This run uses the IHP SG13G2 PDK with a modified .lib file. The gates' delay, capacitance and power values were changed, so the results differ from those of the original IHP SG13G2. The other PDK files (.lef, .gds, wire RC) are unchanged.

<file path="src/rtl/dmem_ctrl_if.sv">
// Bus bundle between the CPU/DMA requesters,
// the data-memory controller and the memory array.
interface dmem_ctrl_if #(
  parameter int ADDR_W = 32
);
  logic              cpu_req;
  logic              cpu_we;
  logic [ADDR_W-1:0] cpu_addr;
  logic [31:0]       cpu_wdata;
  logic [2:0]        cpu_funct3;
  logic              cpu_ready;
  logic [31:0]       cpu_rdata;
  logic              cpu_err;

  logic              dma_req;
  logic              dma_we;
  logic [ADDR_W-1:0] dma_addr;
  logic [31:0]       dma_wdata;
  logic              dma_ready;
  logic [31:0]       dma_rdata;

  logic [31:0]       mem_addr;
  logic [31:0]       mem_wdata;
  logic              mem_read;
  logic              mem_write;
  logic [31:0]       mem_rdata;

  modport master (
    output cpu_req, cpu_we, cpu_addr,
    output cpu_wdata, cpu_funct3,
    output dma_req, dma_we, dma_addr,
    output dma_wdata, mem_rdata,
    input  cpu_ready, cpu_rdata, cpu_err,
    input  dma_ready, dma_rdata,
    input  mem_addr, mem_wdata,
    input  mem_read, mem_write
  );

  modport slave (
    input  cpu_req, cpu_we, cpu_addr,
    input  cpu_wdata, cpu_funct3,
    input  dma_req, dma_we, dma_addr,
    input  dma_wdata, mem_rdata,
    output cpu_ready, cpu_rdata, cpu_err,
    output dma_ready, dma_rdata,
    output mem_addr, mem_wdata,
    output mem_read, mem_write
  );
endinterface

</file>
<file path="src/rtl/dmem_ctrl.sv">
// Data-memory controller: CPU/DMA round-robin,
// sub-word load extraction and SB/SH read-modify-write.
module dmem_ctrl #(
  parameter int ADDR_W = 32,
  parameter int IDX_W  = 10
) (
  input logic        clk,
  input logic        reset,
  dmem_ctrl_if.slave bus
);

  typedef enum logic [1:0] {
    IDLE, ACCESS, MERGE, DONE
  } state_e;

  localparam logic [2:0] F_B  = 3'b000;
  localparam logic [2:0] F_H  = 3'b001;
  localparam logic [2:0] F_W  = 3'b010;
  localparam logic [2:0] F_BU = 3'b100;
  localparam logic [2:0] F_HU = 3'b101;

  state_e            state_q, state_d;
  logic              last_q;
  logic              gnt_q;
  logic              we_q;
  logic              err_q;
  logic [1:0]        off_q;
  logic [2:0]        f3_q;
  logic [15:0]       wlo_q;
  logic [IDX_W-1:0]  idx_q;
  logic [31:0]       wd_q;
  logic [31:0]       cpu_rd_q;
  logic [31:0]       dma_rd_q;

  logic              gnt_cpu, gnt_dma, grant;
  logic              s_we, ill;
  logic [ADDR_W-1:0] s_addr;
  logic [31:0]       s_wdata;
  logic [2:0]        s_f3;
  logic              rd, wr, done;
  logic [7:0]        ld_b;
  logic [15:0]       ld_h;
  logic [31:0]       ld_ext, merged;
  logic              unused_ok;

  // last_q=1 means DMA won last, so CPU wins a tie
  assign gnt_cpu = bus.cpu_req
                 & (~bus.dma_req | last_q);
  assign gnt_dma = bus.dma_req & ~gnt_cpu;
  assign grant   = (state_q == IDLE)
                 & (gnt_cpu | gnt_dma);

  assign s_we    = gnt_dma ? bus.dma_we
                           : bus.cpu_we;
  assign s_addr  = gnt_dma
                 ? {bus.dma_addr[ADDR_W-1:2], 2'b00}
                 : bus.cpu_addr;
  assign s_wdata = gnt_dma ? bus.dma_wdata
                           : bus.cpu_wdata;
  assign s_f3    = gnt_dma ? F_W
                           : bus.cpu_funct3;

  always_comb begin
    ill = 1'b0;
    unique case (s_f3)
      F_B:     ill = 1'b0;
      F_BU:    ill = s_we;
      F_H:     ill = s_addr[0];
      F_HU:    ill = s_we | s_addr[0];
      F_W:     ill = |s_addr[1:0];
      default: ill = 1'b1;
    endcase
  end

  assign ld_b = bus.mem_rdata[{off_q, 3'b000} +: 8];
  assign ld_h = off_q[1] ? bus.mem_rdata[31:16]
                         : bus.mem_rdata[15:0];

  always_comb begin
    ld_ext = bus.mem_rdata;
    unique case (f3_q)
      F_B:     ld_ext = {{24{ld_b[7]}}, ld_b};
      F_BU:    ld_ext = {24'h0, ld_b};
      F_H:     ld_ext = {{16{ld_h[15]}}, ld_h};
      F_HU:    ld_ext = {16'h0, ld_h};
      default: ld_ext = bus.mem_rdata;
    endcase
  end

  always_comb begin
    merged = bus.mem_rdata;
    if (f3_q == F_H)
      merged[{off_q[1], 4'b0000} +: 16] = wlo_q;
    else
      merged[{off_q, 3'b000} +: 8] = wlo_q[7:0];
  end

  always_comb begin
    state_d = state_q;
    rd      = 1'b0;
    wr      = 1'b0;
    unique case (state_q)
      IDLE: begin
        if (gnt_cpu | gnt_dma)
          state_d = ill ? DONE : ACCESS;
      end
      ACCESS: begin
        if (!we_q) begin
          rd      = 1'b1;
          state_d = DONE;
        end else if (f3_q == F_W) begin
          wr      = 1'b1;
          state_d = DONE;
        end else begin
          rd      = 1'b1;
          state_d = MERGE;
        end
      end
      MERGE: begin
        wr      = 1'b1;
        state_d = DONE;
      end
      DONE:    state_d = IDLE;
      default: state_d = IDLE;
    endcase
  end

  always_ff @(posedge clk) begin
    if (reset) begin
      state_q  <= IDLE;
      last_q   <= 1'b1;
      gnt_q    <= 1'b0;
      we_q     <= 1'b0;
      err_q    <= 1'b0;
      off_q    <= 2'b00;
      f3_q     <= F_W;
      wlo_q    <= 16'h0;
      idx_q    <= '0;
      wd_q     <= 32'h0;
      cpu_rd_q <= 32'h0;
      dma_rd_q <= 32'h0;
    end else begin
      state_q <= state_d;
      if (grant) begin
        last_q <= gnt_dma;
        gnt_q  <= gnt_dma;
        we_q   <= s_we;
        off_q  <= s_addr[1:0];
        f3_q   <= s_f3;
        wlo_q  <= s_wdata[15:0];
        err_q  <= ill;
        if (!ill)
          idx_q <= s_addr[IDX_W+1:2];
        if (!ill && s_we && s_f3 == F_W)
          wd_q <= s_wdata;
      end
      if (state_q == ACCESS) begin
        if (!we_q) begin
          if (gnt_q) dma_rd_q <= bus.mem_rdata;
          else       cpu_rd_q <= ld_ext;
        end else if (f3_q != F_W) begin
          wd_q <= merged;
        end
      end
    end
  end

  assign done          = (state_q == DONE) & ~reset;
  assign bus.cpu_ready = done & ~gnt_q;
  assign bus.cpu_err   = done & ~gnt_q & err_q;
  assign bus.dma_ready = done & gnt_q;
  assign bus.cpu_rdata = cpu_rd_q;
  assign bus.dma_rdata = dma_rd_q;
  assign bus.mem_addr  = {{(32-IDX_W){1'b0}}, idx_q};
  assign bus.mem_wdata = wd_q;
  assign bus.mem_read  = rd & ~reset;
  assign bus.mem_write = wr & ~reset;

  assign unused_ok = ^{s_addr[ADDR_W-1:IDX_W+2],
                       bus.dma_addr[1:0]};

endmodule

</file>
<file path="src/flat_wrapper.sv">
// flat-port wrapper written by rule: the top's interface ports become plain ports
module dmem_ctrl_flat 
#(
  parameter int ADDR_W = 32,
  parameter int IDX_W  = 10
)
  (clk, reset, bus_cpu_req, bus_cpu_we, bus_cpu_addr, bus_cpu_wdata, bus_cpu_funct3, bus_dma_req, bus_dma_we, bus_dma_addr, bus_dma_wdata, bus_mem_rdata, bus_cpu_ready, bus_cpu_rdata, bus_cpu_err, bus_dma_ready, bus_dma_rdata, bus_mem_addr, bus_mem_wdata, bus_mem_read, bus_mem_write);
  dmem_ctrl_if #(.ADDR_W(ADDR_W)) bus_i ();
  input logic clk;
  input logic reset;
  input wire logic [$bits(bus_i.cpu_req)-1:0] bus_cpu_req;
  input wire logic [$bits(bus_i.cpu_we)-1:0] bus_cpu_we;
  input wire logic [$bits(bus_i.cpu_addr)-1:0] bus_cpu_addr;
  input wire logic [$bits(bus_i.cpu_wdata)-1:0] bus_cpu_wdata;
  input wire logic [$bits(bus_i.cpu_funct3)-1:0] bus_cpu_funct3;
  input wire logic [$bits(bus_i.dma_req)-1:0] bus_dma_req;
  input wire logic [$bits(bus_i.dma_we)-1:0] bus_dma_we;
  input wire logic [$bits(bus_i.dma_addr)-1:0] bus_dma_addr;
  input wire logic [$bits(bus_i.dma_wdata)-1:0] bus_dma_wdata;
  input wire logic [$bits(bus_i.mem_rdata)-1:0] bus_mem_rdata;
  output wire logic [$bits(bus_i.cpu_ready)-1:0] bus_cpu_ready;
  output wire logic [$bits(bus_i.cpu_rdata)-1:0] bus_cpu_rdata;
  output wire logic [$bits(bus_i.cpu_err)-1:0] bus_cpu_err;
  output wire logic [$bits(bus_i.dma_ready)-1:0] bus_dma_ready;
  output wire logic [$bits(bus_i.dma_rdata)-1:0] bus_dma_rdata;
  output wire logic [$bits(bus_i.mem_addr)-1:0] bus_mem_addr;
  output wire logic [$bits(bus_i.mem_wdata)-1:0] bus_mem_wdata;
  output wire logic [$bits(bus_i.mem_read)-1:0] bus_mem_read;
  output wire logic [$bits(bus_i.mem_write)-1:0] bus_mem_write;
  assign bus_i.cpu_req = bus_cpu_req;
  assign bus_i.cpu_we = bus_cpu_we;
  assign bus_i.cpu_addr = bus_cpu_addr;
  assign bus_i.cpu_wdata = bus_cpu_wdata;
  assign bus_i.cpu_funct3 = bus_cpu_funct3;
  assign bus_i.dma_req = bus_dma_req;
  assign bus_i.dma_we = bus_dma_we;
  assign bus_i.dma_addr = bus_dma_addr;
  assign bus_i.dma_wdata = bus_dma_wdata;
  assign bus_i.mem_rdata = bus_mem_rdata;
  assign bus_cpu_ready = bus_i.cpu_ready;
  assign bus_cpu_rdata = bus_i.cpu_rdata;
  assign bus_cpu_err = bus_i.cpu_err;
  assign bus_dma_ready = bus_i.dma_ready;
  assign bus_dma_rdata = bus_i.dma_rdata;
  assign bus_mem_addr = bus_i.mem_addr;
  assign bus_mem_wdata = bus_i.mem_wdata;
  assign bus_mem_read = bus_i.mem_read;
  assign bus_mem_write = bus_i.mem_write;
  dmem_ctrl #(.ADDR_W(ADDR_W), .IDX_W(IDX_W)) u_core (.clk(clk), .reset(reset), .bus(bus_i));
endmodule
</file>
<file path="config.mk">
export PLATFORM = ihp-sg13g2
export DESIGN_NAME = dmem_ctrl_flat
export DESIGN_NICKNAME = d
export VERILOG_FILES = /design/src/rtl/dmem_ctrl_if.sv /design/src/rtl/dmem_ctrl.sv /design/src/flat_wrapper.sv
export SDC_FILE = /design/constraint.sdc
export NUM_CORES = 1
export LEC_CHECK = 0
export BUFFER_PORTS_ARGS = -buffer_cell sg13g2_buf_2
export CORE_MARGIN = 20
export CORE_UTILIZATION = 25
export DETAILED_ROUTE_END_ITERATION = 6
export GPL_TIMING_DRIVEN = 0
export HOLD_SLACK_MARGIN = 0.05
export LIB_FILES = /design/modified/sg13g2_stdcell_typ_1p20V_25C.lib
export PLACE_DENSITY = 0.53
export SYNTH_ARGS = -nofsm -noshare
export SYNTH_HDL_FRONTEND = slang
export SYNTH_SLANG_ARGS = --single-unit
export TNS_END_PERCENT = 100
</file>
<file path="constraint.sdc">
create_clock -name clk -period 1.5 [get_ports clk]
set_input_delay 0.15 -clock clk [delete_from_list [all_inputs] [get_ports clk]]
set_output_delay 0.15 -clock clk [all_outputs]
set_load 0.05 [all_outputs]
</file>
<file path="ihp-sg13g2_excerpts/config.mk">
# Some lines of ihp-sg13g2/config.mk
# The design's config.mk overrides what is set with ?=.
export DONT_USE_CELLS += \
sg13g2_lgcp_1 \
sg13g2_sighold \
sg13g2_slgcp_1 \
sg13g2_dfrbp_2
export CORE_MARGIN ?= 17.5
export PLACE_DENSITY ?= 0.65
export MIN_ROUTING_LAYER    ?= Metal2
export MAX_ROUTING_LAYER    ?= Metal5
</file>
<file path="ihp-sg13g2_excerpts/tech.lef">
# Some lines of ihp-sg13g2/lef/sg13g2_tech.lef
LAYER Metal2
  TYPE ROUTING ;
  DIRECTION VERTICAL ;
  PITCH 0.48 ;
  WIDTH 0.20 ;
END Metal2
LAYER Metal3
  TYPE ROUTING ;
  DIRECTION HORIZONTAL ;
  PITCH 0.42 ;
  WIDTH 0.20 ;
END Metal3
LAYER Metal4
  TYPE ROUTING ;
  DIRECTION VERTICAL ;
  PITCH 0.48 ;
  WIDTH 0.20 ;
END Metal4
LAYER Metal5
  TYPE ROUTING ;
  DIRECTION HORIZONTAL ;
  PITCH 0.42 ;
  WIDTH 0.20 ;
END Metal5
# Some lines of ihp-sg13g2/lef/sg13g2_stdcell.lef
SITE CoreSite
  CLASS CORE ;
  SIZE 0.48 BY 3.78 ;
END CoreSite
</file>
<file path="ihp-sg13g2_excerpts/setRC.tcl">
# Some lines of ihp-sg13g2/setRC.tcl
# kohm/um and pF/um, for estimates until the routed wires are extracted.
set_layer_rc -layer Metal2 -resistance 2.53519E-03 -capacitance 1.69121E-04
set_layer_rc -layer Metal3 -resistance 1.54329E-03 -capacitance 1.82832E-04
set_layer_rc -layer Metal4 -resistance 6.31424E-04 -capacitance 1.66454E-04
set_layer_rc -layer Metal5 -resistance 6.84051E-04 -capacitance 8.57431E-05
set_wire_rc -signal -resistance 2.07259E-03 -capacitance 1.73072E-04
set_wire_rc -clock -resistance 2.48603E-03 -capacitance 1.44812E-04
</file>
<file path="ihp-sg13g2_excerpts/modified/cells.lib">
/* Modified .lib (not the original IHP SG13G2 values) */
/* An excerpt, not the whole library; the values are the modified ones that the flow read. It holds,
   for a selection of cell families, the type with the most total area after synthesis (run 1). Some
   cells of the worst setup path after synthesis (run 1) are included. Delay tables are given for
   some arcs of that path, cut to the rows and columns near its slews and loads. The other tables
   are samples, cut to their first index points. Everything else is left out. */
/* /design/modified/sg13g2_stdcell_typ_1p20V_25C.lib (modified) */
library (sg13g2_stdcell_typ_1p20V_25C) {
  delay_model : table_lookup;
  capacitive_load_unit (1,pf);
  leakage_power_unit : "1pW";
  time_unit : "1ns";
  voltage_unit : "1V";
  nom_voltage : 1.2;
  power_lut_template (POWER_7x7ds1) {
    variable_1 : input_transition_time;
    variable_2 : total_output_net_capacitance;
  }
  lu_table_template (TIMING_DELAY_7x7ds1) {
    variable_1 : input_net_transition;
    variable_2 : total_output_net_capacitance;
  }
  power_lut_template (passive_POWER_7x1ds1) {
    variable_1 : input_transition_time;
  }
  cell (sg13g2_a21oi_1) {
    area : 9.072;
    cell_leakage_power : 87.0025;
    pin (Y) {
      direction : "output";
      function : "!((A1*A2)+B1)";
      timing () {
        related_pin : "A1";
        timing_sense : negative_unate;
        timing_type : combinational;
        cell_rise (TIMING_DELAY_7x7ds1) {
          index_1 ("0.0186, 0.0966");
          index_2 ("0.001, 0.0234, 0.039");
          values ( \
            "0.0426883, 0.16262, 0.24455", \
            "0.0661095, 0.192157, 0.274473" \
          );
        }
      }
    }
    pin (A1) {
      direction : "input";
      capacitance : 0.00322489;
    }
    pin (A2) {
      direction : "input";
      capacitance : 0.00326295;
    }
    pin (B1) {
      direction : "input";
      capacitance : 0.00307977;
    }
  }
  cell (sg13g2_and2_1) {
    area : 9.072;
    pin (X) {
      direction : "output";
      function : "(A*B)";
      timing () {
        related_pin : "B";
        timing_sense : positive_unate;
        timing_type : combinational;
        cell_rise (TIMING_DELAY_7x7ds1) {
          index_1 ("0.3294, 0.6408");
          index_2 ("0.0234, 0.039, 0.0648");
          values ( \
            "0.113309, 0.135122, 0.170988", \
            "0.137993, 0.159572, 0.195399" \
          );
        }
      }
    }
    pin (A) {
      direction : "input";
      capacitance : 0.00292394;
    }
    pin (B) {
      direction : "input";
      capacitance : 0.00291654;
    }
  }
  cell (sg13g2_and3_1) {
    area : 12.7008;
    cell_leakage_power : 102.663;
    pin (X) {
      direction : "output";
      function : "(A*B*C)";
    }
    pin (A) {
      direction : "input";
      capacitance : 0.00291608;
    }
    pin (B) {
      direction : "input";
      capacitance : 0.00289157;
    }
    pin (C) {
      direction : "input";
      capacitance : 0.00290085;
    }
  }
  cell (sg13g2_buf_1) {
    area : 7.2576;
    cell_leakage_power : 68.3965;
    pin (X) {
      direction : "output";
      function : "A";
      timing () {
        related_pin : "A";
        timing_sense : positive_unate;
        timing_type : combinational;
        cell_fall (TIMING_DELAY_7x7ds1) {
          index_1 ("0.0186, 0.0966, 0.174");
          index_2 ("0.001, 0.0234");
          values ( \
            "0.0279301, 0.0571822", \
            "0.0453051, 0.0753321", \
            "0.0558731, 0.0866359" \
          );
        }
      }
    }
    pin (A) {
      direction : "input";
      capacitance : 0.00235393;
    }
  }
  cell (sg13g2_dfrbpq_1) {
    area : 48.9888;
    cell_leakage_power : 255.258;
    pin (Q) {
      direction : "output";
      function : "IQ";
      timing () {
        related_pin : "CLK";
        timing_sense : non_unate;
        timing_type : rising_edge;
        cell_rise (TIMING_DELAY_7x7ds1) {
          index_1 ("0.0186, 0.0966");
          index_2 ("0.001, 0.0234");
          values ( \
            "0.140681, 0.1994", \
            "0.174495, 0.233732" \
          );
        }
      }
    }
    pin (CLK) {
      direction : "input";
      capacitance : 0.0026312;
      internal_power () {
        rise_power (passive_POWER_7x1ds1) {
          index_1 ("0.0186, 0.0966, 0.174");
          values ( \
            "0.0174539, 0.0168436, 0.0168853" \
          );
        }
      }
    }
    pin (D) {
      direction : "input";
      capacitance : 0.00134864;
    }
    pin (RESET_B) {
      direction : "input";
      capacitance : 0.00483233;
    }
    ff (IQ,IQN) {
      clear : "RESET_B'";
      clocked_on : "CLK";
      next_state : "D";
    }
  }
  cell (sg13g2_inv_1) {
    area : 5.4432;
    cell_leakage_power : 34.6518;
    pin (Y) {
      direction : "output";
      function : "!(A)";
      timing () {
        related_pin : "A";
        timing_sense : negative_unate;
        timing_type : combinational;
        cell_rise (TIMING_DELAY_7x7ds1) {
          index_1 ("0.0186, 0.0966, 0.174");
          index_2 ("0.001, 0.0234, 0.039");
          values ( \
            "0.0164518, 0.0679175, 0.10251", \
            "0.0318667, 0.101903, 0.137874", \
            "0.0395674, 0.128824, 0.16899" \
          );
        }
      }
    }
    pin (A) {
      direction : "input";
      capacitance : 0.00283878;
    }
  }
  cell (sg13g2_mux2_1) {
    area : 18.144;
    cell_leakage_power : 113.316;
    pin (X) {
      direction : "output";
      function : "(!S*A0)+(S*A1)";
      timing () {
        related_pin : "A0";
        timing_sense : positive_unate;
        timing_type : combinational;
        cell_rise (TIMING_DELAY_7x7ds1) {
          index_1 ("0.0186, 0.0966");
          index_2 ("0.001, 0.0234");
          values ( \
            "0.0419918, 0.0795274", \
            "0.0608677, 0.0985802" \
          );
        }
      }
      internal_power () {
        related_pin : "S";
        rise_power (POWER_7x7ds1) {
          index_1 ("0.0186, 0.0966, 0.174");
          index_2 ("0.001, 0.0234, 0.039");
          values ( \
            "0.011709, 0.0122, 0.0122355", \
            "0.0115912, 0.0120573, 0.0121326", \
            "0.011551, 0.0119257, 0.0120052" \
          );
        }
      }
    }
    pin (A0) {
      direction : "input";
      capacitance : 0.00300299;
    }
    pin (A1) {
      direction : "input";
      capacitance : 0.00311538;
    }
    pin (S) {
      direction : "input";
      capacitance : 0.00545433;
    }
  }
  cell (sg13g2_nand2_1) {
    area : 7.2576;
    cell_leakage_power : 47.1224;
    pin (Y) {
      direction : "output";
      function : "!(A*B)";
      timing () {
        related_pin : "A";
        timing_sense : negative_unate;
        timing_type : combinational;
        cell_rise (TIMING_DELAY_7x7ds1) {
          index_1 ("0.0186, 0.0966");
          index_2 ("0.001, 0.0234");
          values ( \
            "0.0118134, 0.0451674", \
            "0.0227269, 0.0673468" \
          );
        }
      }
      internal_power () {
        related_pin : "B";
        rise_power (POWER_7x7ds1) {
          index_1 ("0.0186, 0.0966, 0.174");
          index_2 ("0.001, 0.0234");
          values ( \
            "0.00295395, 0.00317737", \
            "0.00272294, 0.00297123", \
            "0.00289911, 0.00287784" \
          );
        }
      }
    }
    pin (A) {
      direction : "input";
      capacitance : 0.00219331;
    }
    pin (B) {
      direction : "input";
      capacitance : 0.00226337;
    }
  }
  cell (sg13g2_nor2_1) {
    area : 7.2576;
    cell_leakage_power : 33.1694;
    pin (Y) {
      direction : "output";
      function : "!(A+B)";
    }
    pin (A) {
      direction : "input";
      capacitance : 0.00231092;
    }
    pin (B) {
      direction : "input";
      capacitance : 0.00221849;
    }
  }
  cell (sg13g2_nor3_1) {
    area : 9.072;
    pin (Y) {
      direction : "output";
      function : "!(A+B+C)";
      timing () {
        related_pin : "B";
        timing_sense : negative_unate;
        timing_type : combinational;
        cell_rise (TIMING_DELAY_7x7ds1) {
          index_1 ("0.0186, 0.0966");
          index_2 ("0.039, 0.0648");
          values ( \
            "0.317405, 0.493072", \
            "0.3401, 0.516329" \
          );
        }
      }
    }
    pin (A) {
      direction : "input";
      capacitance : 0.00228834;
    }
    pin (B) {
      direction : "input";
      capacitance : 0.00229692;
    }
    pin (C) {
      direction : "input";
      capacitance : 0.00220306;
    }
  }
  cell (sg13g2_o21ai_1) {
    area : 9.072;
    cell_leakage_power : 51.9224;
    pin (Y) {
      direction : "output";
      function : "!((A1+A2)*B1)";
      timing () {
        related_pin : "A1";
        timing_sense : negative_unate;
        timing_type : combinational;
        cell_rise (TIMING_DELAY_7x7ds1) {
          index_1 ("0.0186, 0.0966");
          index_2 ("0.001, 0.0234, 0.039");
          values ( \
            "0.0634994, 0.212446, 0.314435", \
            "0.0905809, 0.24323, 0.345488" \
          );
        }
      }
    }
    pin (A1) {
      direction : "input";
      capacitance : 0.00293325;
    }
    pin (A2) {
      direction : "input";
      capacitance : 0.00290632;
    }
    pin (B1) {
      direction : "input";
      capacitance : 0.00279238;
    }
  }
  cell (sg13g2_or2_1) {
    area : 9.072;
    cell_leakage_power : 75.8307;
    pin (X) {
      direction : "output";
      function : "(A+B)";
      timing () {
        related_pin : "A";
        timing_sense : positive_unate;
        timing_type : combinational;
        cell_rise (TIMING_DELAY_7x7ds1) {
          index_1 ("0.0186, 0.0966");
          index_2 ("0.001, 0.0234, 0.039");
          values ( \
            "0.030438, 0.0660641, 0.089518", \
            "0.0505064, 0.0864151, 0.109898" \
          );
        }
      }
    }
    pin (A) {
      direction : "input";
      capacitance : 0.00239469;
    }
    pin (B) {
      direction : "input";
      capacitance : 0.00222821;
    }
  }
  cell (sg13g2_tiehi) {
    area : 7.2576;
    cell_leakage_power : 48.1949;
    pin (L_HI) {
      direction : "output";
      function : "1";
    }
  }
}
</file>
(results with the modified .lib)
# Use of the excerpt's cells after synthesis (run 1)
# synth_cells_by_type
lib_cell,count,area_um2
dfrbpq_1,133,6515.5
mux2_1,62,1124.9
nand2_1,113,820.1
a21oi_1,84,762.0
o21ai_1,76,689.5
buf_1,58,420.9
nor2_1,56,406.4
and3_1,27,342.9
nor3_1,37,335.7
inv_1,26,141.5
and2_1,7,63.5
or2_1,2,18.1
tiehi,1,7.3
types not in the excerpt (21),267,3167.1
all cells,949,14815.5

# Worst setup path after synthesis (run 1), arc by arc
# No wires, ideal clock.
# synth_path_start
path_type,input to output
input_arrival_ns,0.1500
# synth_arcs
lib_cell,pins,edges,in_slew_ns,fanout,output_load_pF,arc_delay_ns,out_arrival_ns
buf_1,A to X,fall to fall,0.0000,7,0.0167,0.0442,0.1942
buf_1,A to X,fall to fall,0.0318,10,0.0232,0.0600,0.2542
nor3_1,B to Y,fall to rise,0.0420,2,0.0530,0.4195,0.6737
and2_1,B to X,rise to rise,0.5303,1,0.0500,0.1662,0.8399
# synth_path_end
arrival_ns,0.8399
t_required_ns,1.3500
path_slack_ns,0.5101

(results with the modified .lib)
==> impl_metrics.ini, run 1 <==
[pwr]
p_per_area_mw_per_mm2 = 845
finalPower_mw = 17.0
ir_drop_mv = 11.4
cellLeakagePower_nw = 1960

[routing]
metal4WireLength_mm = 1.17
drtIter0Drc = 439
wl_mm = 52.1
wl_metal3_mm = 25.5
vias = 8255
routed_via_density = 5.62
first_pass_iters = 4
drt-metal2-wl_mm = 25.4
drc = 0
ant_nets = 0
wl_per_cell_um = 35.5

[worst_setup_path]
r2r_start = u_core.off_q[1]
critical_path.max_fanout = 8
arrival_ns = 1.12
crit_type = flip-flop to flip-flop
cp.required_ns = 1.58
reg2reg_depth = 8
r2r-end = u_core.bus.cpu_rdata[23]
crit_path_start_kind = flip-flop
cp-end-kind = flip-flop
r2r_setup_slack_ns = 0.45

[worst_hold_path]
min_path_cells = 3
hold-path-endpoint = u_core.bus.dma_rdata[4]
hp-start = bus_mem_rdata[4]
hold_class = input port to flip-flop

[clocking]
clkTransAtPathRegs_ns = 0.01
h-tree-depth = 5
cts.repair.resized = 0
cts_hold_buf = 0
clkSinkCount = 133
clockBufferDepth = 3
numCtsBuffers = 49
clock_latency_ns = 0.19
cts_tree = done
postCtsSetupRepairBufs = 0
cts_root_buf = buf_8

[logic_synthesis]
ys_warn_count = 1
ys_types = 34
avgSynthCellArea_um2 = 15.6
synthCells = 949
synth_seq_cells = 133
yosysSeqAreaShare_pct = 44.0
syn-cell-area_mm2 = 0.0148

[timing]
rsz0062_at_grt = false
timing.final.ws_setup_ns = 0.453
skew_ns = 0.0190
min_period_ns = 1.05
clock.fmax_mhz = 955
slew-limit-headroom_pct = 87.9
fin_tns_setup_ns = 0
finalCritPeriodShare_pct = 69.8
final_hold_viol_count = 0
setup_viol = 0
worstMarginPinSlew_ns = 0.303
drv_fanout = 1
report.final.slew_viol_count = 0

[run]
max_cap_viol_count = 0

[grt]
grt_pass1_wl_mm = 72.9
grt_pass1_vias = 8717
antenna_found_initial = 0
gr-total-overflow = 0
grt.total_usage_pct = 8.41
grt_max_degree = 17

[floorplan]
die-area_mm2 = 0.0803
nWellTaps = 0
die_w_um = 283
fp.dieH_um = 283
initial_core_util_pct = 25.6
io_pins = 302
rows = 63
core-area_mm2 = 0.0578

[place]
dp_slack_ns = 0.394
place_area_mm2 = 0.0186
portBuffers = 235
hpwl_mm = 44.3
gp_congestion = 0.566

[layout]
layout.nets = 1634
drive_gt1_share_pct = 27.1
utilization_pct = 34.9
design_area_mm2 = 0.0202
area_growth_syn_to_layout_pct = 36.1
num_antenna_cells = 0

[run_status]
status = complete, but fails checks
violations = max-fanout violations
## synth_stat cells
| master | n | share of area (%) |
|---|---|---|
| buf_4 | 10 | 0.98 |
| buf_8 | 10 | 1.6 |
| nand3b_1 | 1 | 0.086 |
| dfrbpq_1 | 133 | 44 |
| buf_1 | 58 | 2.8 |
| and2_1 | 7 | 0.43 |
| nor3_1 | 37 | 2.3 |
| a21oi_1 | 84 | 5.1 |
| and3_1 | 27 | 2.3 |
| nor2_1 | 56 | 2.7 |
| a21oi_2 | 14 | 1.4 |
| a221oi_1 | 20 | 2.0 |
| a22oi_1 | 23 | 1.7 |
| nand2b_1 | 10 | 0.61 |
| nand2b_2 | 1 | 0.098 |
| mux2_1 | 62 | 7.6 |
| nand2_2 | 1 | 0.073 |
| nor2_2 | 13 | 0.96 |
| nand4_1 | 27 | 2.0 |
| tiehi | 1 | 0.049 |
| nand2_1 | 113 | 5.5 |
| nor2b_1 | 17 | 1.0 |
| nor3_2 | 11 | 1.2 |
| buf_2 | 40 | 2.4 |
| mux4_1 | 1 | 0.26 |
| o21ai_1 | 76 | 4.7 |
| inv_2 | 2 | 0.098 |
| and2_2 | 1 | 0.073 |
| nor4_2 | 6 | 0.88 |
| tielo | 1 | 0.049 |
| or2_1 | 2 | 0.12 |
| inv_1 | 26 | 0.96 |
| a21o_1 | 15 | 1.3 |
| nand3_1 | 43 | 2.6 |
## routing by layer
metal / part of all wire, % / up-vias / global-route usage (%)
Metal1: - / 4304 / -
Metal2: 49 / 3802 / 19.0
Metal3: 49 / 147 / 14.8
Metal4: 2.2 / 2 / 0.257
Metal5: 0.058 / - / 0
## final cells by class
type / count / area [µm²]
fillers: 3885 / 37700
repair buffers: 312 / 2690
multi-input cells: 668 / 6970
inverters: 28 / 156
tie cells: 155 / 1120
clock buffers: 54 / 1550
flip-flops and latches: 133 / 6520
plain buffers: 118 / 1160
## worst max path at each step
stage	endpoint	from	depth (start not counted)	slack, ns
2_1_floorplan	bus_cpu_err	reset	4	0.51
3_3_place_gp	u_core.bus.mem_wdata[24]	u_core.we_q	6	0.58
3_5_place_dp	u_core.bus.mem_wdata[23]	bus_cpu_req	11	0.39
4_1_cts	u_core.bus.mem_wdata[23]	u_core.last_q	10	0.44
5_1_grt	u_core.wlo_q[1]	u_core.last_q	10	0.37
6_report	u_core.bus.cpu_rdata[23]	u_core.off_q[1]	8	0.45
## metrics by stage
step	instances	hold slack, ns
2_1_floorplan	1102	0.229
3_3_place_gp	1337	0.237
3_5_place_dp	1414	0.241
4_1_cts	1468	0.0705
5_1_grt	1468	0.0598
6_report	1468	0.101
## cell usage in the layout, fill, tap and decap left out, drive strengths merged, types with 17 or more instances in the layout
cell type,n
o21ai,76
and3,27
a22oi,23
nor2b,17
mux2,62
dfrbpq,133
nand3,43
inv,28
nand2,114
a221oi,20
a21oi,98
tielo,22
nor3,48
tiehi,133
nand4,27
nor2,69
buf,484
## power by group
| group | switching, mW | internal [mW] | total [mW] |
|---|---|---|---|
| Sequential | 0.108 | 8.14 | 8.25 |
| Combinational | 1.20 | 1.05 | 2.25 |
| Clock | 1.37 | 5.17 | 6.55 |
## state kept, by name, indices dropped and copies added (netlist names)
register	count
u_core.bus.cpu_rdata	32
u_core.bus.dma_rdata	32
u_core.bus.mem_wdata	32
u_core.err_q	1
u_core.f3_q	3
u_core.gnt_q	1
u_core.idx_q	10
u_core.last_q	1
u_core.off_q	2
u_core.state_q	2
u_core.we_q	1
u_core.wlo_q	16
## worst max-delay path: stages, from the launching register on
cell      delay [ns]
dfrbpq_1        0.18
buf_4           0.06
buf_1           0.08
mux2_1          0.10
mux2_1          0.07
a21oi_2         0.19
buf_8           0.07
buf_1           0.12
a21oi_2         0.07
## logic make-up (layout without fill, tap and decap cells)
kind of cell / after synthesis / count (layout) / share of synthesized area (%)
buf+inv: 146 / 512 / 8.92
other cells: 2 / 155 / 0.0980
simple gates: 373 / 373 / 23.1
mux: 63 / 63 / 7.85
compound gates: 232 / 232 / 16.1
flops: 133 / 133 / 44.0
Power figures use the tool's default switching activity.
==> run 2, diff against run 1 <==
- clock period: 1.5 -> 0.98 ns (I/O delays scaled with it)
(results with the modified .lib)
==> impl_metrics.ini, run 2 (synthesis gave the netlist of run 1 again) <==
[clocking]
numCtsBuffers = 49
cts_tree = done
clock_latency_ns = 0.19
clkTransAtPathRegs_ns = 0.01
cts_root_buf = buf_8
clkSinkCount = 133
clockBufferDepth = 3
h-tree-depth = 5

[layout]
utilization_pct = 36.2
final_common_cell = buf_2
layout.nets = 1687
final_cell_mix = 295 x buf_2, 135 x buf_1, 133 x tiehi, 129 x dfrbpq_1, 113 x nand2_1
area_growth_syn_to_layout_pct = 41.4
num_antenna_cells = 0
drive_gt1_share_pct = 27.8
design_area_mm2 = 0.0210

[pwr]
power.internal_mw = 22.2
p_seq_share_pct = 48.1
clkPwrFrac_pct = 38.1
p_per_area_mw_per_mm2 = 1250
ir_drop_mv = 17.4
cellLeakagePower_nw = 1930
p_switching_mw = 4.12
p_comb_share_pct = 13.8
finalPower_mw = 26.3
p_sw_share_pct = 15.7

[floorplan]
core-area_mm2 = 0.0578
initial_core_util_pct = 25.6
die-area_mm2 = 0.0803
nWellTaps = 0
io_pins = 302
die_w_um = 283
fp.dieH_um = 283
rows = 63

[worst_setup_path]
crit_path_start_kind = flip-flop
cpMaxStageDelayCell = a221oi_1
critical_path.max_fanout = 7
crit_type = flip-flop to flip-flop
worst-path-buf-inv = 4
cp.required_ns = 1.04
path_cells = buf_4 > nand3b_1 > a21o_1 > buf_4 > buf_8 > buf_1 > a21o_1 > a221oi_1 > nor4_2
crit_family = compound AO/OA/AOI/OAI gates
cp-end-kind = flip-flop
arrival_ns = 1.02
cpPeakStageDelay_ns = 0.20

[routing]
wl_mm = 52.8
first_pass_iters = 5
ant_nets = 0
routed_via_density = 5.58
vias = 8480
wl_per_cell_um = 34.7
drc = 0
drtIter0Drc = 457

[grt]
grt_max_degree = 17
antenna_found_initial = 0
gr-total-overflow = 0
grt.total_usage_pct = 8.47
grt_pass1_wl_mm = 73.7
grt_pass1_vias = 8870

[timing]
finalCritPeriodShare_pct = 97.9
skew_ns = 0.0197
drv_fanout = 1
rsz0062_at_grt = true
min_period_ns = 0.959
report.final.slew_viol_count = 0
final_hold_viol_count = 0
worstMarginPinSlew_ns = 0.297
clock.fmax_mhz = 1040
setup_viol = 0
hold_slack_ns = 0.0639
slew-limit-headroom_pct = 88.2

[run_status]
violations = max-fanout violations
status = complete, but fails checks

[place]
gp_congestion = 0.566
portBuffers = 235
hpwl_mm = 44.3
place_area_mm2 = 0.0186

[worst_hold_path]
hold_class = input port to flip-flop

[run]
max_cap_viol_count = 0
run 2: changes by cell type in the layout (fill, tap and decap cells not counted), sizes merged:
cell | before | now
buf | 484 | 502
dlygate4sd3 | 0 | 35
run 2: per-layer routing:
layer	vias to the layer above	wire [µm]	part of all wire [%]	track usage (%)
Metal5	-	26	0.049	0
Metal4	2	1500	2.8	0.257
Metal3	180	25700	49	14.9
Metal2	3891	25600	48	19.1
Metal1	4407	-	-	-
run 2: repair_timing:
item,4_1_cts,5_1_grt
gates cloned,0,0
resized for setup,7,18
hold buffers,29,6
endpoints found under the setup margin,42,37
pin swaps,3,8
setup buffers,2,17
endpoints found under the hold margin,33,3
run 2: tightest hold or removal path: stages:
cell     delay, ns
buf_2         0.05
nand2_1       0.02
a21oi_1       0.04
run 2: cell type report:
| type | instances | area, µm² |
|---|---|---|
| buffer | 117 | 1160 |
| tie | 155 | 1120 |
| inverter | 28 | 160 |
| timing repair buffer | 366 | 3460 |
| clock buffer | 54 | 1550 |
| multi-input combinational | 668 | 6980 |
| fill | 3841 | 36900 |
| sequential | 133 | 6520 |
run 2: path summary, 6_finish.rpt:
path / from / to / slack [ns] / cells after the start
worst min register to register: u_core.bus.dma_rdata[9] / u_core.bus.dma_rdata[9] / 0.24 / 2
worst min-delay path: bus_mem_rdata[6] / u_core.bus.dma_rdata[6] / 0.06 / 3
worst max register to register: u_core.state_q[0] / u_core.bus.mem_wdata[30] / 0.02 / 9
worst max-delay path: u_core.state_q[0] / u_core.bus.mem_wdata[30] / 0.02 / 9
run 2: power by group through the flow:
stage                     clock network (mW)  registers (mW)  logic [mW]
after global routing                    10.4            12.7        3.87
after floorplan                            0            13.1        1.72
final                                   10.0            12.6        3.64
after detailed placement                   0            12.7        3.43
after global placement                     0            12.7        3.25
after CTS                               10.1            12.6        3.57
run 2: metrics by stage:
step / cells / setup TNS (ns) / worst slack (ns)
after floorplan: 1102 / 0 / 0.0941
after global placement: 1337 / 0 / 0.0569
after detailed placement: 1414 / -1.52 / -0.0826
after CTS: 1499 / 0 / 0.00197
after global routing: 1521 / -0.0555 / -0.0370
final: 1521 / 0 / 0.0210
==> run 3, diff against run 2 <==
- GPL_TIMING_DRIVEN: 0 -> unset
- SKIP_LAST_GASP: unset -> 1
(results with the modified .lib)
==> impl_metrics.ini, run 3 (synthesis gave the netlist of run 1 again) <==
[run_status]
status = complete, but fails checks
violations = max-fanout violations

[worst_setup_path]
crit_path_start_kind = flip-flop
cpMaxStageDelayCell = dfrbpq_1
cpPeakStageDelay_ns = 0.17
cp.required_ns = 1.06
crit_top_cell = buf_1
arrival_ns = 0.98
crit_type = flip-flop to flip-flop
cp-end-kind = flip-flop
crit_family = buffers and inverters
path_cells = nor2_1 > a21o_1 > buf_8 > buf_1 > buf_1 > buf_1 > and3_1 > o21ai_1 > nand3_1
critical_path.max_fanout = 8
worst-path-buf-inv = 4

[grt]
grt.total_usage_pct = 7.40
gr-total-overflow = 0
metal4_usage_pct = 0.316
antenna_found_initial = 0
grt.metal3_usage_pct = 12.2
grt_max_degree = 17
use_metal2_pct = 17.7
grt_pass1_vias = 8469
grt_pass1_wl_mm = 66.0
top_usage_layer = Metal2

[timing]
drv_fanout = 1
report.final.slew_viol_count = 0
min_period_ns = 0.896
hold_slack_ns = 0.0593
worstMarginPinSlew_ns = 0.254
skew_ns = 0.00649
setup_viol = 0
fin_tns_setup_ns = 0
rsz0062_at_grt = false
clock.fmax_mhz = 1120
final_hold_viol_count = 0
slew-limit-headroom_pct = 89.9
finalCritPeriodShare_pct = 91.4

[floorplan]
nWellTaps = 0
fp.dieH_um = 283
die_w_um = 283
rows = 63
io_pins = 302
core-area_mm2 = 0.0578
die-area_mm2 = 0.0803
initial_core_util_pct = 25.6

[place]
gp_congestion = 0.565
portBuffers = 237
dpl.cell_count = 1369
hpwl_mm = 37.6

[routing]
drc = 0
first_pass_iters = 4
drtIter0Drc = 427
vias = 8065
ant_nets = 0
wl_mm = 45.9
wl_per_cell_um = 31.6
routed_via_density = 5.55

[layout]
final_cell_count_no_fill = 1452
area_growth_syn_to_layout_pct = 36.1
final_cell_mix = 262 x buf_2, 133 x dfrbpq_1, 133 x tiehi, 121 x buf_1, 113 x nand2_1
drive_gt1_share_pct = 25.3
final_common_cell = buf_2
num_antenna_cells = 0
layout.nets = 1618
fill_cells = 3851

[pwr]
p_per_area_mw_per_mm2 = 1280
p_switching_mw = 3.93
p_seq_share_pct = 48.8
p_sw_share_pct = 15.2
cellLeakagePower_nw = 1970
p_comb_share_pct = 12.6
power.internal_mw = 21.9
ir_drop_mv = 25.0
clkPwrFrac_pct = 38.6

[clocking]
clkSinkCount = 133
cts.repair.resized = 0
clkTransAtPathRegs_ns = 0.01
h-tree-depth = 5
clockBufferDepth = 3
cts_root_buf = buf_8
clock_latency_ns = 0.18
numCtsBuffers = 49
cts_tree = done

[run]
max_cap_viol_count = 0

[worst_hold_path]
hold_class = input port to flip-flop
## run 3: cell types whose count changed in the layout (fill, tap and decap cells not counted), sizes merged
cell | before | now
buf | 502 | 440
dlygate4sd3 | 35 | 28
## run 3: per-layer routing
metal / vias to the layer above / wire length (µm)
Metal5: - / 0
Metal4: 0 / 1180
Metal3: 174 / 21100
Metal2: 3624 / 23600
Metal1: 4267 / -
## run 3: cell type report
class / instances / area, µm² / area share [%]
multi-input cells: 668 / 6970 / 34.6
flip-flops and latches: 133 / 6520 / 32.3
repair buffers: 414 / 3850 / 19.1
clock buffers: 54 / 1550 / 7.69
tie cells: 155 / 1120 / 5.58
inverters: 28 / 156 / 0.774
## run 3: final timing paths
kind	from	end	slack, ns	depth (start not counted)
setup / recovery	u_core.f3_q[2]	u_core.bus.mem_wdata[18]	0.08	9
hold / removal	bus_cpu_funct3[2]	u_core.f3_q[2]	0.06	3
setup reg to reg	u_core.f3_q[2]	u_core.bus.mem_wdata[18]	0.08	9
hold reg to reg	u_core.bus.dma_rdata[22]	u_core.bus.dma_rdata[22]	0.24	2
## run 3: stage by stage
stage	area (µm²)	total power [mW]	utilization [%]	setup slack, ns
2_1_floorplan	15900	14.8	-	0.0941
6_report	20200	25.9	34.9	0.0841
5_1_grt	20200	26.5	34.9	0.00403
3_3_place_gp	18100	15.8	31.4	0.0642
3_5_place_dp	18100	15.8	31.4	0.0509
4_1_cts	20200	26.0	34.8	0.0599
## run 3: worst reg2reg max path, stage by stage, from the launching register on
cell,delay [ns]
dfrbpq_1,0.17
nor2_1,0.06
a21o_1,0.16
buf_8,0.06
buf_1,0.04
buf_1,0.09
buf_1,0.10
and3_1,0.07
o21ai_1,0.05
nand3_1,0.02
## run 3: power groups by stage
stage                     Clock, mW  Combinational, mW  Sequential (mW)
after global routing           10.4               3.49             12.7
after floorplan                   0               1.72             13.1
after detailed placement          0               3.15             12.7
after global placement            0               3.14             12.7
after CTS                      10.1               3.27             12.6
final                          10.0               3.25             12.6
## run 3: timing repair
item                                    CTS  global route
endpoints found under the setup margin    0             1
endpoints found under the hold margin    37             0
hold buffers                             28             0
setup buffers                             0             1
